--- config.mk ---
export PLATFORM = asap7
export DESIGN_NAME = wb_arbiter
export DESIGN_NICKNAME = d
export VERILOG_FILES = /design/src/rtl/wb_pkg.sv /design/src/rtl/wb_fifo.sv /design/src/rtl/wb_arbiter.sv
export SDC_FILE = /design/constraint.sdc
export NUM_CORES = 1
export LEC_CHECK = 0
export BUFFER_PORTS_ARGS = -buffer_cell BUFx2_ASAP7_75t_R
export CAP_MARGIN = 20
export CORE_ASPECT_RATIO = 1.5
export CORE_UTILIZATION = 50
export CORNER = WC
export DETAILED_ROUTE_END_ITERATION = 6
export PLACE_DENSITY = 0.85
export SKIP_LAST_GASP = 1
export SLEW_MARGIN = 5
export SYNTH_ARGS = -nofsm -noshare
export SYNTH_HDL_FRONTEND = slang
export SYNTH_SLANG_ARGS = --single-unit
--- constraint.sdc ---
# times in ps, capacitances in fF
create_clock -name clk -period 542 [get_ports clk]
set_input_delay 27.1 -clock clk [delete_from_list [all_inputs] [get_ports clk]]
set_output_delay 27.1 -clock clk [all_outputs]
set_load 1 [all_outputs]
--- src/rtl/wb_pkg.sv ---
// Shared types and width helpers for the writeback arbiter.
//   wb_req_t  : one writeback request (destination index + data) at default widths
//   cnt_width : width of an occupancy counter able to hold 0..depth
//   ptr_width : width of a read/write pointer into a depth-entry buffer
package wb_pkg;

   localparam int DefDataWidth  = 64;
   localparam int DefNumRegs    = 32;
   localparam int DefIndexWidth = $clog2(DefNumRegs);
   localparam int DefFifoDepth  = 4;

   typedef struct packed {
      logic [DefIndexWidth-1:0] addr;
      logic [DefDataWidth-1:0]  data;
   } wb_req_t;

   function automatic int cnt_width(input int depth);
      return $clog2(depth) + 1;
   endfunction

   function automatic int ptr_width(input int depth);
      return (depth > 1) ? $clog2(depth) : 1;
   endfunction

endpackage

--- src/rtl/wb_fifo.sv ---
// Small circular buffer holding load results until an ALU-idle cycle.
// Ports:
//   clk, rst      : clock, asynchronous active-high reset (pointers and count)
//   push, wdata   : enqueue wdata (caller only pushes when not full)
//   pop, rdata    : rdata is the current head; pop advances past it
//                   (caller only pops when not empty)
//   full, empty   : occupancy flags derived from the registered count
//   count         : current occupancy, 0..Depth
module wb_fifo
   import wb_pkg::*;
#(
   parameter int Width = 8,
   parameter int Depth = 4
) (
   input  logic                        clk,
   input  logic                        rst,
   input  logic                        push,
   input  logic                        pop,
   input  logic [Width-1:0]            wdata,
   output logic [Width-1:0]            rdata,
   output logic                        full,
   output logic                        empty,
   output logic [cnt_width(Depth)-1:0] count
);

   localparam int PtrW = ptr_width(Depth);
   localparam int CntW = cnt_width(Depth);

   logic [Width-1:0] mem [Depth];
   logic [PtrW-1:0]  wptr;
   logic [PtrW-1:0]  rptr;

   // Storage carries no reset; stale entries are unreachable once pointers reset.
   always_ff @(posedge clk) begin
      if (push) begin
         mem[wptr] <= wdata;
      end
   end

   // Depth is a power of two, so natural pointer overflow gives the wrap.
   always_ff @(posedge clk or posedge rst) begin
      if (rst) begin
         wptr  <= '0;
         rptr  <= '0;
         count <= '0;
      end else begin
         if (push) wptr <= wptr + 1'b1;
         if (pop)  rptr <= rptr + 1'b1;
         case ({push, pop})
            2'b10:   count <= count + 1'b1;
            2'b01:   count <= count - 1'b1;
            default: count <= count;
         endcase
      end
   end

   assign rdata = mem[rptr];
   assign full  = (count == CntW'(Depth));
   assign empty = (count == '0);

endmodule

--- src/rtl/wb_arbiter.sv ---
// Writeback arbiter in front of the register file write port. ALU results
// always win; buffered load results drain on ALU-idle cycles. One registered
// write per cycle, plus a pending-write scoreboard for the issue stage.
// Ports:
//   clk, rst                     : clock, asynchronous active-high reset
//   alu_valid/addr/data          : ALU result, never stalled
//   ld_valid/ready/addr/data     : load result with valid/ready handshake
//   mark_en, mark_addr           : issue stage reserves a destination register
//   rd_addr1/2, rd_busy1/2       : combinational busy lookup for source registers
//   writeEn, writeAddr, writeData: registered register-file write port
//   fifo_count                   : load buffer occupancy
module wb_arbiter
   import wb_pkg::*;
#(
   parameter int DataWidth  = DefDataWidth,
   parameter int NumRegs    = DefNumRegs,
   parameter int IndexWidth = $clog2(NumRegs),
   parameter int FifoDepth  = DefFifoDepth
) (
   input  logic                            clk,
   input  logic                            rst,
   input  logic                            alu_valid,
   input  logic [IndexWidth-1:0]           alu_addr,
   input  logic [DataWidth-1:0]            alu_data,
   input  logic                            ld_valid,
   output logic                            ld_ready,
   input  logic [IndexWidth-1:0]           ld_addr,
   input  logic [DataWidth-1:0]            ld_data,
   input  logic                            mark_en,
   input  logic [IndexWidth-1:0]           mark_addr,
   input  logic [IndexWidth-1:0]           rd_addr1,
   input  logic [IndexWidth-1:0]           rd_addr2,
   output logic                            rd_busy1,
   output logic                            rd_busy2,
   output logic                            writeEn,
   output logic [IndexWidth-1:0]           writeAddr,
   output logic [DataWidth-1:0]            writeData,
   output logic [cnt_width(FifoDepth)-1:0] fifo_count
);

   typedef struct packed {
      logic [IndexWidth-1:0] addr;
      logic [DataWidth-1:0]  data;
   } req_t;

   localparam int ReqW = $bits(req_t);

   req_t               ld_req;
   req_t               head;
   req_t               sel_req_p0;
   logic               sel_vld_p0;
   logic               full;
   logic               empty;
   logic               push;
   logic               pop;
   logic [NumRegs-1:0] busy;
   logic [NumRegs-1:0] busy_nxt;

   assign ld_req = '{addr: ld_addr, data: ld_data};

   // Ready comes from the registered count only, so it never depends on
   // whether the ALU happens to block a drain this cycle.
   assign ld_ready = !full;
   assign push     = ld_valid && !full;
   assign pop      = !alu_valid && !empty;

   wb_fifo #(
      .Width (ReqW),
      .Depth (FifoDepth)
   ) u_fifo (
      .clk   (clk),
      .rst   (rst),
      .push  (push),
      .pop   (pop),
      .wdata (ld_req),
      .rdata (head),
      .full  (full),
      .empty (empty),
      .count (fifo_count)
   );

   // ---- stage p0: select ALU result, else FIFO head ----
   always_comb begin
      sel_vld_p0 = 1'b0;
      sel_req_p0 = head;
      if (alu_valid) begin
         sel_vld_p0 = 1'b1;
         sel_req_p0 = '{addr: alu_addr, data: alu_data};
      end else if (!empty) begin
         sel_vld_p0 = 1'b1;
      end
   end

   // ---- stage p1: registered register-file write ----
   always_ff @(posedge clk or posedge rst) begin
      if (rst) begin
         writeEn   <= 1'b0;
         writeAddr <= '0;
         writeData <= '0;
      end else begin
         writeEn <= sel_vld_p0;
         if (sel_vld_p0) begin
            writeAddr <= sel_req_p0.addr;
            writeData <= sel_req_p0.data;
         end
      end
   end

   // Clear for the write committing at this edge, then apply the new mark,
   // so a same-edge mark of the committing index keeps the bit set.
   always_comb begin
      busy_nxt = busy;
      if (writeEn) busy_nxt[writeAddr] = 1'b0;
      if (mark_en) busy_nxt[mark_addr] = 1'b1;
   end

   always_ff @(posedge clk or posedge rst) begin
      if (rst) begin
         busy <= '0;
      end else begin
         busy <= busy_nxt;
      end
   end

   assign rd_busy1 = busy[rd_addr1];
   assign rd_busy2 = busy[rd_addr2];

endmodule

# == Word-level counts from Yosys, hierarchy flattened ==
# Memories as Yosys holds them, arrays and structs flattened.
# Index checks and enable logic that the tools add are counted.
# word_totals
reg_bits,109
mem_bits_rw,276
out_inout_bits,76
elab_cells,49
n_memories,1
# mem_list
memory,depth,width,rd,rd_ports_with_merged_regs,wr,line,source
u_fifo.mem,4,69,1,0,1,wb_fifo.sv:29,logic [Width-1:0] mem [Depth];
# classes
n_addsub,4
magnitude_cmp,6
n_eq_ne,3
mux,16
n_bitwise,3
n_reduce_logical,9
# ops
op,count
2-to-1 mux 69 bit,1
2-to-1 mux 32 bit,2
bitwise AND 32 bit,1
inverter 32 bit,1
bitwise OR 32 bit,1
"less-than comparator 5 x 6 -> 1 bit, second input constant",4
binary-select mux 1 bit (select 5 bit),2
demux 1 bit (select 5 bit),2
"greater-or-equal comparator 5 x 1 -> 1 bit, second input constant",2
2-to-1 mux 1 bit,8
one-hot mux 3 bit (2 select lines),1
"adder 2 x 1 -> 2 bit, second input constant",2
logical AND 1 bit,4
"adder 3 x 1 -> 3 bit, second input constant",1
"== test 3 bit, second input constant",1
zero test 1 bit,3
zero test 3 bit,1
"subtractor 3 x 1 -> 3 bit, second input constant",1
"== test 2 x 1 -> 1 bit, second input constant",1
"== test 2 bit, second input constant",1
nonzero test 2 bit,1

# == Depth between registers and ports, before layout ==
# Gate-level depths: netlist of run 1.
# logic_depth
ltp_word,9
ltp_mapped,7
depth_no_buf,5

# == By module ==
# Synthesis of run 1 repeated with hierarchy kept, for this count alone.
# hier_totals
hier_cells,2099
area_unflattened_um2,277.632
# by_module_without_submodules
mod,instances,cells_per_inst,area_per_inst_um2,seq_area_each_um2
wb_fifo,1,1388,188.417,83.135
wb_arbiter,1,711,89.215,38.666

# == Worst setup path before layout of run 1 ==
# No wires, ideal clock.
# synth_path
path_kind,reg-to-reg
from,register u_fifo.count[0]
to,memory u_fifo.mem[0][48] (netlist name)
setup_time_ps,28.8
t_arrival_ps,376.1
required_time_ps,513.2
path_slack_ps,137.1
path_stages_with_launch,7
period_less_slack_ps,404.9
cell_sequence,DFFASRHQNx1 NAND2x2 OA21x2 AND3x1 BUFx3 BUFx3 AO21x1
# synth_via
elab_chain_len,5
# synth_lines
element,line,source
from (decl),wb_fifo.sv:23,output logic [cnt_width(Depth)-1:0] count
from (signal assigned),wb_fifo.sv:50,2'b10: count <= count + 1'b1;
from (signal assigned),wb_fifo.sv:51,2'b01: count <= count - 1'b1;
from (signal assigned),wb_fifo.sv:52,default: count <= count;
== test 3 bit,wb_fifo.sv:58,assign full = (count == CntW'(Depth));
zero test 1 bit,wb_arbiter.sv:64,assign push = ld_valid && !full;
logical AND 1 bit,wb_arbiter.sv:64,
2-to-1 mux 1 bit,wb_fifo.sv:35,if (push) begin
2-to-1 mux 1 bit (not written as such),wb_fifo.sv:36,mem[wptr] <= wdata;
to (decl),wb_fifo.sv:29,
# No other way between the ends.

# == Final worst setup path of run 1 ==
# layout_path
from,register busy[10]
to,output port rd_busy1
# layout_via
elab_chain_len,2
# layout_lines
element,line,source
from (decl),wb_arbiter.sv:56,logic [NumRegs-1:0] busy;
from (signal assigned),wb_arbiter.sv:121,busy <= busy_nxt;
binary-select mux 1 bit (select 5 bit),wb_arbiter.sv:125,assign rd_busy1 = busy[rd_addr1];
2-to-1 mux 1 bit (not written as such),wb_arbiter.sv:125,
to (decl),wb_arbiter.sv:33,"output logic rd_busy1,"
# No other way between the ends. The select of a mux whose other input is x is not followed.

==> results of run 1 <==
-- path summary, 6_finish.rpt --
kind	endpoint	cells past startpoint	slack (ps)
worst max-delay path	rd_busy1	6	12
worst min-delay path	busy[1]$_DFF_PP0_	5	7
worst max register to register	writeData[19]$_DFFE_PP0P_	6	30
worst min register to register	busy[21]$_DFF_PP0_	2	101
max in group asynchronous	writeData[19]$_DFFE_PP0P_	5	467
min in group clk	u_fifo.wptr[0]$_DFFE_PP0P_	4	8
-- cell families (layout without fill, tap and decap cells) --
logic type      after synthesis  after routing  share of synthesized area (%)
other cells                   1            109                        0.01688
xor+xnor                      7              7                         0.4333
simple gates                513            513                          17.40
buf+inv                     319           1000                          8.307
compound gates              656            656                          26.83
flops                       385            385                          47.01
-- state kept, by name, summed over array words and instances (netlist names) --
signal and flops:
writeEn 1, busy 32, writeData 64, u_fifo.wptr 2
writeAddr 5, u_fifo.count 3, u_fifo.mem 276, u_fifo.rptr 2
-- routing by layer --
| metal | up-vias | GRT usage, % | routed length (um) | share of wire [%] |
|---|---|---|---|---|
| M7 | - | 0 | 0 | 0 |
| M6 | 0 | 0 | 0 | 0 |
| M5 | 0 | 2.536 | 175 | 2.8 |
| M4 | 158 | 2.715 | 757 | 12 |
| M3 | 1568 | 27.27 | 3362 | 53 |
| M2 | 10990 | 25.33 | 2006 | 32 |
| M1 | 7807 | - | - | - |
-- cell type report --
cell class	instances	area [um^2]	area share (%)
multi-input cells	1176	115.7	35.74
inverters	179	7.961	2.459
repair buffers	783	58.76	18.15
clock inverters	5	0.7582	0.2342
well taps	204	5.949	1.838
clock buffers	33	8.019	2.477
tie cells	109	4.768	1.473
flip-flops and latches	385	121.8	37.63
-- tightest hold or removal path, delay by kind of cell --
kind | cells | cell delay, ps
buffers and inverters | 5 | 150
-- placed cells by master, fill, tap and decap left out, types with 2 or more instances in the layout --
| cell | n |
|---|---|
| AND2x2 | 3 |
| AND3x1 | 22 |
| AND4x1 | 4 |
| AO21x1 | 379 |
| AO222x2 | 69 |
| AO33x2 | 2 |
| AOI21x1 | 9 |
| BUFx10 | 3 |
| BUFx16f | 18 |
| BUFx2 | 756 |
| BUFx3 | 8 |
| BUFx4f | 2 |
| BUFx5 | 9 |
| BUFx6f | 16 |
| BUFx8 | 3 |
| DFFASRHQNx1 | 109 |
| DFFHQNx1 | 276 |
| INVx1 | 176 |
| INVx3 | 3 |
| INVx4 | 2 |
| NAND2x1 | 101 |
| NOR2x1 | 281 |
| OA211x2 | 102 |
| OA21x2 | 2 |
| OAI21x1 | 93 |
| OR2x2 | 70 |
| OR3x1 | 30 |
| TIEHIx1 | 109 |
| XNOR2x2 | 7 |
-- stage by stage --
step | setup TNS [ps] | total power (W)
floorplan | 0 | 0.002850
global placement | 0 | 0.003031
detailed placement | 0 | 0.003063
CTS | 0 | 0.003694
global route | -2.442 | 0.003856
finish | 0 | 0.003741
-- power groups by stage --
stage / Clock, W / Combinational (W) / Sequential, W
detailed placement: 0 / 0.00154 / 0.00152
finish: 0.000474 / 0.00176 / 0.00151
global route: 0.000495 / 0.00184 / 0.00153
floorplan: 0 / 0.00136 / 0.00150
CTS: 0.000476 / 0.00171 / 0.00150
global placement: 0 / 0.00152 / 0.00151
-- repair_timing --
| item | in CTS | in global routing |
|---|---|---|
| hold buffers | 474 | 35 |
| setup endpoints to repair | 2 | 2 |
| endpoints found under the hold margin | 422 | 40 |
| setup buffers | 2 | 5 |
| gates cloned | 0 | 0 |
| pin swaps | 2 | 25 |
==> flow_summary_export.csv, run 1 <==
group,metric,value,unit
outcome,status,"complete, no violations",
power_and_ir_drop,p_int,0.002461,W
cts,cts_buffers,21,
placement,dp_hpwl,3838,um
routing,routed_wl,6301,um
timing,fmax,1886,MHz
timing,setup_viol,0,
flow_run,max_cap_viol_count,0,
worst_setup_path,path_max_fanout,3,
placement,place_congestion,0.5720,
layout,syn_to_final_growth,24.95,%
synthesis,synth_area_leaders,"DFFHQNx1 31%, DFFASRHQNx1 16%, AO21x1 13%",
routing,vias,20520,
routing,drc,0,
synthesis,synthFlopType,"DFFHQNx1",
routing,wl_per_cell,2.192,um
layout,finalNonFillerCells,2874,
cts,cts_max_level,1,
cts,cts_buffer_depth,3,
timing,postLayoutSetupSlackWorst,11.79,ps
layout,antenna_cells,0,
layout,utilization,63.46,%
layout,drive_gt1_share,40.45,%
synthesis,yosysMostFrequentCell,"AO21x1",
cts,clock_sinks,385,
power_and_ir_drop,p_comb_share,47.0,%
synthesis,ys_types,27,
timing,worst_slew_pin_slew,225.2,ps
routing,drt_first_pass_iters,4,
synthesis,syn-cell-area,259.1,um^2
synthesis,synthArstFlopShare,28.31,%
power_and_ir_drop,p_per_area,11560,nW/um^2
grt,grt_pass1_vias,19650,
worst_setup_path,crit_start,"busy[10]$_DFF_PP0_",
worst_setup_path,endpoint_kind,"primary output",
timing,hold_slack,6.505,ps
worst_setup_path,worst_path_max_delay_cell,"DFFASRHQNx1",
timing,slew_violations,0,
grt,grt_pass1_wl,9789,um
die,start_util,50.79,%
synthesis,yosys_warnings,1,
cts,clk_pin_slew,25,ps
timing,fin_skew,13.27,ps
layout,fin_nets,2813,
power_and_ir_drop,seqPwrFrac,40.3,%
placement,dpl_cell_area,277.2,um^2
placement,dp_cells,2320,
layout,stdcell_area,323.7,um^2
worst_setup_path,max_stage_delay,104,ps
synthesis,synth_area_per_cell,0.1377,um^2
synthesis,synth_top_cell_area_share,31.07,%
timing,max_slew_margin,29.62,%
grt,overflow,0,
die,rows,102,
routing,via_per_inst,7.141,
synthesis,synth_common_cells,"379 x AO21x1, 281 x NOR2x1, 276 x DFFHQNx1",
worst_setup_path,cp.arrival,503,ps
die,ioPinCount,234,
worst_setup_path,cpMostUsedCell,"OR3x1",
die,fp.dieH,29.88,um
power_and_ir_drop,peakVddDrop,0.004925,V
timing,layout_worst_path_cycle_share,97.82,%
worst_setup_path,critical_path_class,"flop to primary output",
worst_setup_path,required,515,ps
timing,period_needed,530.2,ps
cts,root_buffer,"BUFx8",
power_and_ir_drop,p_sw,0.001276,W
routing,drtIter0Drc,495,
routing,ant_nets,0,
worst_hold_path,hp-class,"primary input to async pin",
die,dieArea,615.0,um^2
synthesis,yosysTopAreaCell,"DFFHQNx1",
die,core,510.1,um^2
synthesis,ys_ff_latch,385,
grt,grt_usage,11.99,%
power_and_ir_drop,clockPowerShare,12.7,%
worst_setup_path,cp_cell_sequence,"NAND2x1 > OA211x2 > OR3x1 > AO33x2 > OR3x1 > BUFx3",
worst_setup_path,timing.rr.start,"u_fifo.rptr[0]$_DFFE_PP0P_",
power_and_ir_drop,power.static_leakage,3394,nW
cts,cts_tree,"built",
cts,insertion_delay,133,ps
layout,fillers,2154,
placement,place_ws,91.33,ps
timing,rsz0062_at_grt,"yes",
worst_setup_path,critPathBufInv,1,
grt,grt_start_max_net_pins,82,
worst_setup_path,path_delay_family,"compound AO/OA/AOI/OAI gates",
timing,finalHoldViolations,0,
die,die-width,20.59,um
synthesis,ys_seq_area_share,47.01,%
power_and_ir_drop,swShare,34.11,%
synthesis,postSynthCellCount,1881,
placement,place.port_buffers,233,
worst_setup_path,critPathLaunchType,"flop",
Note: power is estimated with default switching activity, not from simulation.
==> run 2: changes to the inputs <==
BUFFER_PORTS_ARGS = not set   (was -buffer_cell BUFx2_ASAP7_75t_R)
DONT_BUFFER_PORTS = 1   (was not set)
PLACE_DENSITY = 0.81   (was 0.85)
==> run 2 against run 1 <==
  * Sequential share of layout area up 0.27 points
  * Largest power group unchanged
  * Count of clock-buffer cells in the layout down 2
  * Register-to-register slack got worse by 11 ps
  * Via count rose by 1.4%
  * First-iteration DRC count shrank 2.6%
  * Flip-flop and latch count is the same
  * Total power rose by 0.27%
==> flow_summary_export.csv, run 2 (same netlist as run 1, synthesis figures left out) <==
group,metric,value,unit
routing,ant_nets,0,
grt,gr-usage-m3,24.92,%
worst_setup_path,cp.arrival,645,ps
grt,grt_pass1_wl,9126,um
timing,layout_worst_path_cycle_share,96.63,%
placement,place_congestion,0.5958,
die,dieArea,615.0,um^2
placement,place.port_buffers,0,
layout,largest_reg_flops,276,
routing,wl_per_cell,2.368,um
die,fp.dieH,29.88,um
cts,cts_max_level,1,
worst_setup_path,critPathLaunchType,"flop",
routing,drt_first_pass_iters,4,
grt,overflow,0,
layout,fin_nets,2783,
timing,fin_skew,12.69,ps
routing,drc,0,
worst_hold_path,hp-class,"primary input to flop",
layout,reg_top3,"u_fifo.mem: 276 flops, writeData: 64 flops, busy: 32 flops",
worst_setup_path,path_max_fanout,26,
flow_run,max_cap_viol_count,0,
layout,utilization,63.01,%
worst_setup_path,required,664,ps
timing,max_slew_margin,34.76,%
cts,clk_pin_slew,26,ps
worst_setup_path,endpoint_kind,"flop",
timing,fmax,1909,MHz
layout,final_common_cell,"BUFx2",
layout,multiInputGateArea,115.7,um^2
cts,cts_buffers,20,
grt,grt_usage,11.24,%
timing,setup_viol,0,
outcome,status,"complete, no violations",
die,core,510.1,um^2
die,start_util,50.79,%
routing,routed_wl,6731,um
timing,period_needed,523.8,ps
timing,finalSetupTns,0,ps
die,ioPinCount,234,
layout,syn_to_final_growth,24.06,%
grt,grt_start_max_net_pins,76,
grt,grt.busiest_layer,"M3",
grt,grt_pass1_vias,17870,
timing,postLayoutSetupSlackWorst,18.25,ps
worst_setup_path,critical_path_class,"flop to flop",
layout,fillers,1980,
routing,via_per_inst,7.317,
layout,antenna_cells,0,
power_and_ir_drop,power.static_leakage,3373,nW
power_and_ir_drop,p_per_area,11670,nW/um^2
grt,gr-usage-m2,24.03,%
layout,regArea,121.8,um^2
routing,drtIter0Drc,482,
layout,drive_gt1_share,39.75,%
placement,place_ws,60.62,ps
timing,slew_violations,0,
cts,clock_sinks,385,
timing,finalHoldViolations,0,
routing,vias,20800,
grt,use_m4,3.003,%
die,rows,102,
cts,cts_buffer_depth,3,
power_and_ir_drop,peakVddDrop,0.004956,V
layout,layout_common_cells,"723 x BUFx2, 379 x AO21x1, 281 x NOR2x1",
cts,cts_tree,"built",
timing,worst_slew_pin_slew,208.8,ps
timing,hold_slack,8.011,ps
power_and_ir_drop,finalPower,0.003751,W
timing,rsz0062_at_grt,"no",
cts,root_buffer,"BUFx8",
die,die-width,20.59,um
cts,insertion_delay,130,ps
placement,dp_hpwl,3673,um
layout,regMostFlops,"u_fifo.mem",
-- run 2: path summary, 6_finish.rpt --
kind,start,end,slack (ps),cells past startpoint
setup / recovery,u_fifo.count[0]$_DFFE_PP0P_,u_fifo.mem[0][51]$_DFFE_PP_,18,7
hold / removal,mark_addr[1],busy[28]$_DFF_PP0_,8,5
setup reg to reg,u_fifo.count[0]$_DFFE_PP0P_,u_fifo.mem[0][51]$_DFFE_PP_,18,7
hold reg to reg,busy[25]$_DFF_PP0_,busy[25]$_DFF_PP0_,99,2
max in group asynchronous,rst,writeData[14]$_DFFE_PP0P_,466,5
min in group asynchronous,rst,writeData[63]$_DFFE_PP0P_,9,5
-- run 2: cell type report --
type	instances	area share, %
well taps	204	1.851
clock inverters	5	0.2041
multi-input cells	1176	36.00
clock buffers	31	2.481
tie cells	109	1.483
flip-flops and latches	385	37.90
repair buffers	754	17.61
inverters	179	2.477
-- run 2: per-layer routing --
metal / share of wire, % / wire length (um) / vias up
M3: 53 / 3557 / 1822
M6: 0 / 0 / 0
M1: - / - / 7746
M4: 13 / 892 / 194
M2: 31 / 2085 / 11040
M7: 0 / 0 / -
M5: 2.9 / 195 / 2
-- run 2: what timing repair did --
action                    in CTS  in global routing
hold buffers                 427                284
hold endpoints to repair     428                107
setup buffers                  0                  0
-- run 2: power by group --
group	total [W]	internal, W	switching (W)	leakage [nW]
combinational	0.00177	0.000943	0.000820	2100
sequential	0.00151	0.00126	0.000251	1100
clock	0.000473	0.000244	0.000228	177
-- run 2: stage by stage --
| step | std cells | cell area [um^2] |
|---|---|---|
| final | 2843 | 321.4 |
| after global routing | 2843 | 321.4 |
| after CTS | 2559 | 300.6 |
| after detailed placement | 2096 | 260.8 |
| after global placement | 2096 | 260.8 |
| after floorplan | 1989 | 263.8 |
-- run 2: critical path, stage by stage (launching register included) --
cell         delay, ps
DFFASRHQNx1        127
NAND2x2             38
OA21x2              53
AND3x1             112
BUFx6f              78
NOR2x1              29
AO21x1              37
BUFx2               30
==> run 3: changes to the inputs <==
CORE_UTILIZATION = 57   (was 50)
PLACE_DENSITY = 0.89   (was 0.81)
==> run 3 against run 2 <==
  * Critical path type unchanged
  * Die area decreased by 11%
  * Cell area increased by 0.34%
  * Worst setup slack got worse by 8.7 ps
  * Clock skew increased by 3.5 ps
  * First-iteration DRC count increased by 26%
  * Non-clock buffer count increased by 11
  * Wire length increased by 6.7%
  * Sequential power about the same
  * Combinational power about the same
  * Worst hold slack got worse by 2.2 ps
  * Core utilization increased by 8.8 points
==> flow_summary_export.csv, run 3 (same netlist as run 1, synthesis figures left out) <==
group,metric,value,unit
worst_hold_path,hp-class,"primary input to flop",
placement,dp_hpwl,3578,um
routing,drc,0,
placement,dp_cells,2074,
layout,finalNonFillerCells,2842,
layout,drive_gt1_share,40.00,%
cts,root_buffer,"BUFx8",
timing,finalSetupTns,0,ps
routing,drtIter0Drc,608,
worst_hold_path,hp-start,"mark_addr[2]",
worst_setup_path,max_stage_delay,130,ps
cts,insertion_delay,133,ps
worst_setup_path,worst_path_max_delay_cell,"DFFASRHQNx1",
cts,cts_max_level,1,
worst_setup_path,cp.arrival,658,ps
routing,drt_first_pass_iters,4,
routing,routed.top_layer,"M7",
layout,largest_reg_flops,276,
power_and_ir_drop,peakVddDrop,0.004044,V
worst_setup_path,critPathBufInv,2,
worst_setup_path,required,667,ps
outcome,status,"complete, no violations",
placement,place_congestion,0.5973,
cts,cts_buffers,20,
cts,post_cts.repair.setup_buffers,0,
worst_setup_path,endpoint_kind,"flop",
timing,worst_slew_pin_slew,213.9,ps
timing,setup_viol,0,
layout,fillers,1633,
die,fp.dieH,28.11,um
grt,overflow,0,
grt,grt_usage,13.02,%
timing,slew_violations,0,
power_and_ir_drop,p_per_area,11840,nW/um^2
cts,cts_tree,"built",
worst_hold_path,min_to,"busy[19]$_DFF_PP0_",
layout,syn_to_final_growth,24.49,%
die,start_util,57.66,%
worst_setup_path,worstReg2RegEnd,"u_fifo.mem[2][43]$_DFFE_PP_",
worst_setup_path,cp_cell_sequence,"NAND2x2 > OA21x2 > AND3x1 > BUFx3 > NOR2x1 > AO21x1 > BUFx2",
timing,fmax,1878,MHz
placement,place.port_buffers,0,
worst_setup_path,rrSetupSlack,10,ps
worst_setup_path,timing.rr.start,"u_fifo.count[0]$_DFFE_PP0P_",
grt,grt_pass1_vias,18110,
flow_run,max_cap_viol_count,0,
routing,routed-wl-m3,3835,um
worst_setup_path,critPathLaunchType,"flop",
routing,routed_wl,7184,um
timing,fin_skew,16.22,ps
grt,grt_start_max_net_pins,76,
layout,reg_top3,"u_fifo.mem: 276 flops, writeData: 64 flops, busy: 32 flops",
layout,fin_nets,2794,
worst_setup_path,path_delay_family,"simple AND/OR/NAND/NOR gates",
die,rows,96,
power_and_ir_drop,power.static_leakage,3379,nW
worst_hold_path,hold_depth,5,
cts,clock_sinks,385,
timing,period_needed,532.5,ps
worst_setup_path,reg2regPathDepth,7,
timing,finalHoldViolations,0,
die,core,449.3,um^2
layout,antenna_cells,0,
grt,grt_pass1_wl,9341,um
layout,regArea,121.8,um^2
routing,ant_nets,0,
timing,rsz0062_at_grt,"no",
routing,dr_wl_m4,959,um
routing,via_per_inst,7.572,
layout,final_common_cell,"BUFx2",
die,dieArea,545.6,um^2
timing,max_slew_margin,33.15,%
layout,regMostFlops,"u_fifo.mem",
layout,multiInputGateArea,115.7,um^2
worst_setup_path,path_max_fanout,40,
die,die-width,19.41,um
layout,layout_common_cells,"739 x BUFx2, 379 x AO21x1, 281 x NOR2x1",
routing,m2Wirelength,2069,um
cts,cts_buffer_depth,3,
routing,wl_per_cell,2.528,um
routing,vias,21520,
timing,layout_worst_path_cycle_share,98.24,%
die,ioPinCount,234,
worst_setup_path,critical_path_class,"flop to flop",
cts,clk_pin_slew,31,ps
run 3: tightest hold or removal path, cell delays in order:
cell	delay, ps
BUFx2	20
BUFx2	34
OR3x1	28
BUFx2	35
OAI21x1	16
run 3: stage by stage:
step / instance area, um^2 / total power [W] / hold WS (ps) / worst slack, ps / util (%)
2_1_floorplan: 263.8 / 0.002850 / 39.82 / 1.441 / -
3_3_place_gp: 259.5 / 0.002934 / 40.07 / 82.21 / 57.76
3_5_place_dp: 259.5 / 0.002966 / 40.38 / 72.80 / 57.76
4_1_cts: 299.9 / 0.003621 / -90.47 / 37.66 / 66.75
5_1_grt: 322.5 / 0.003913 / -0.7168 / 2.675 / 71.78
6_report: 322.5 / 0.003818 / 5.837 / 9.545 / 71.78
run 3: worst max path at each step:
stage	end	startpoint	cells after the start	slack (ps)
after detailed placement	u_fifo.mem[2][50]$_DFFE_PP_	u_fifo.count[0]$_DFFE_PP0P_	6	73
after CTS	u_fifo.mem[2][48]$_DFFE_PP_	u_fifo.count[0]$_DFFE_PP0P_	7	38
final	u_fifo.mem[2][43]$_DFFE_PP_	u_fifo.count[0]$_DFFE_PP0P_	7	10
after global placement	u_fifo.mem[2][63]$_DFFE_PP_	u_fifo.count[0]$_DFFE_PP0P_	6	82
after global routing	u_fifo.mem[2][43]$_DFFE_PP_	u_fifo.count[0]$_DFFE_PP0P_	7	3
after floorplan	busy[0]$_DFF_PP0_	rst	1	1
run 3: where the power goes:
group | internal (W) | total (W) | switching [W]
sequential | 0.00126 | 0.00152 | 0.000258
combinational | 0.000956 | 0.00180 | 0.000846
clock | 0.000257 | 0.000492 | 0.000235
run 3: layout make-up:
cell class	count	area share (%)
tap	192	1.736
tie	109	1.478
timing repair buffer	765	17.74
clock buffer	30	2.550
sequential	385	37.76
multi-input combinational	1176	35.88
clock inverter	6	0.3843
inverter	179	2.468
run 3: routing by layer:
layer | vias up | track usage (%)
M1 | 7768 | -
M2 | 11240 | 27.06
M3 | 2184 | 29.50
M4 | 321 | 3.648
M5 | 4 | 2.763
M6 | 4 | 0
M7 | - | 0
run 3: what timing repair did:
item                                    CTS  global route
endpoints found under the setup margin    0             0
endpoints found under the hold margin   424           106
hold buffers                            423           309
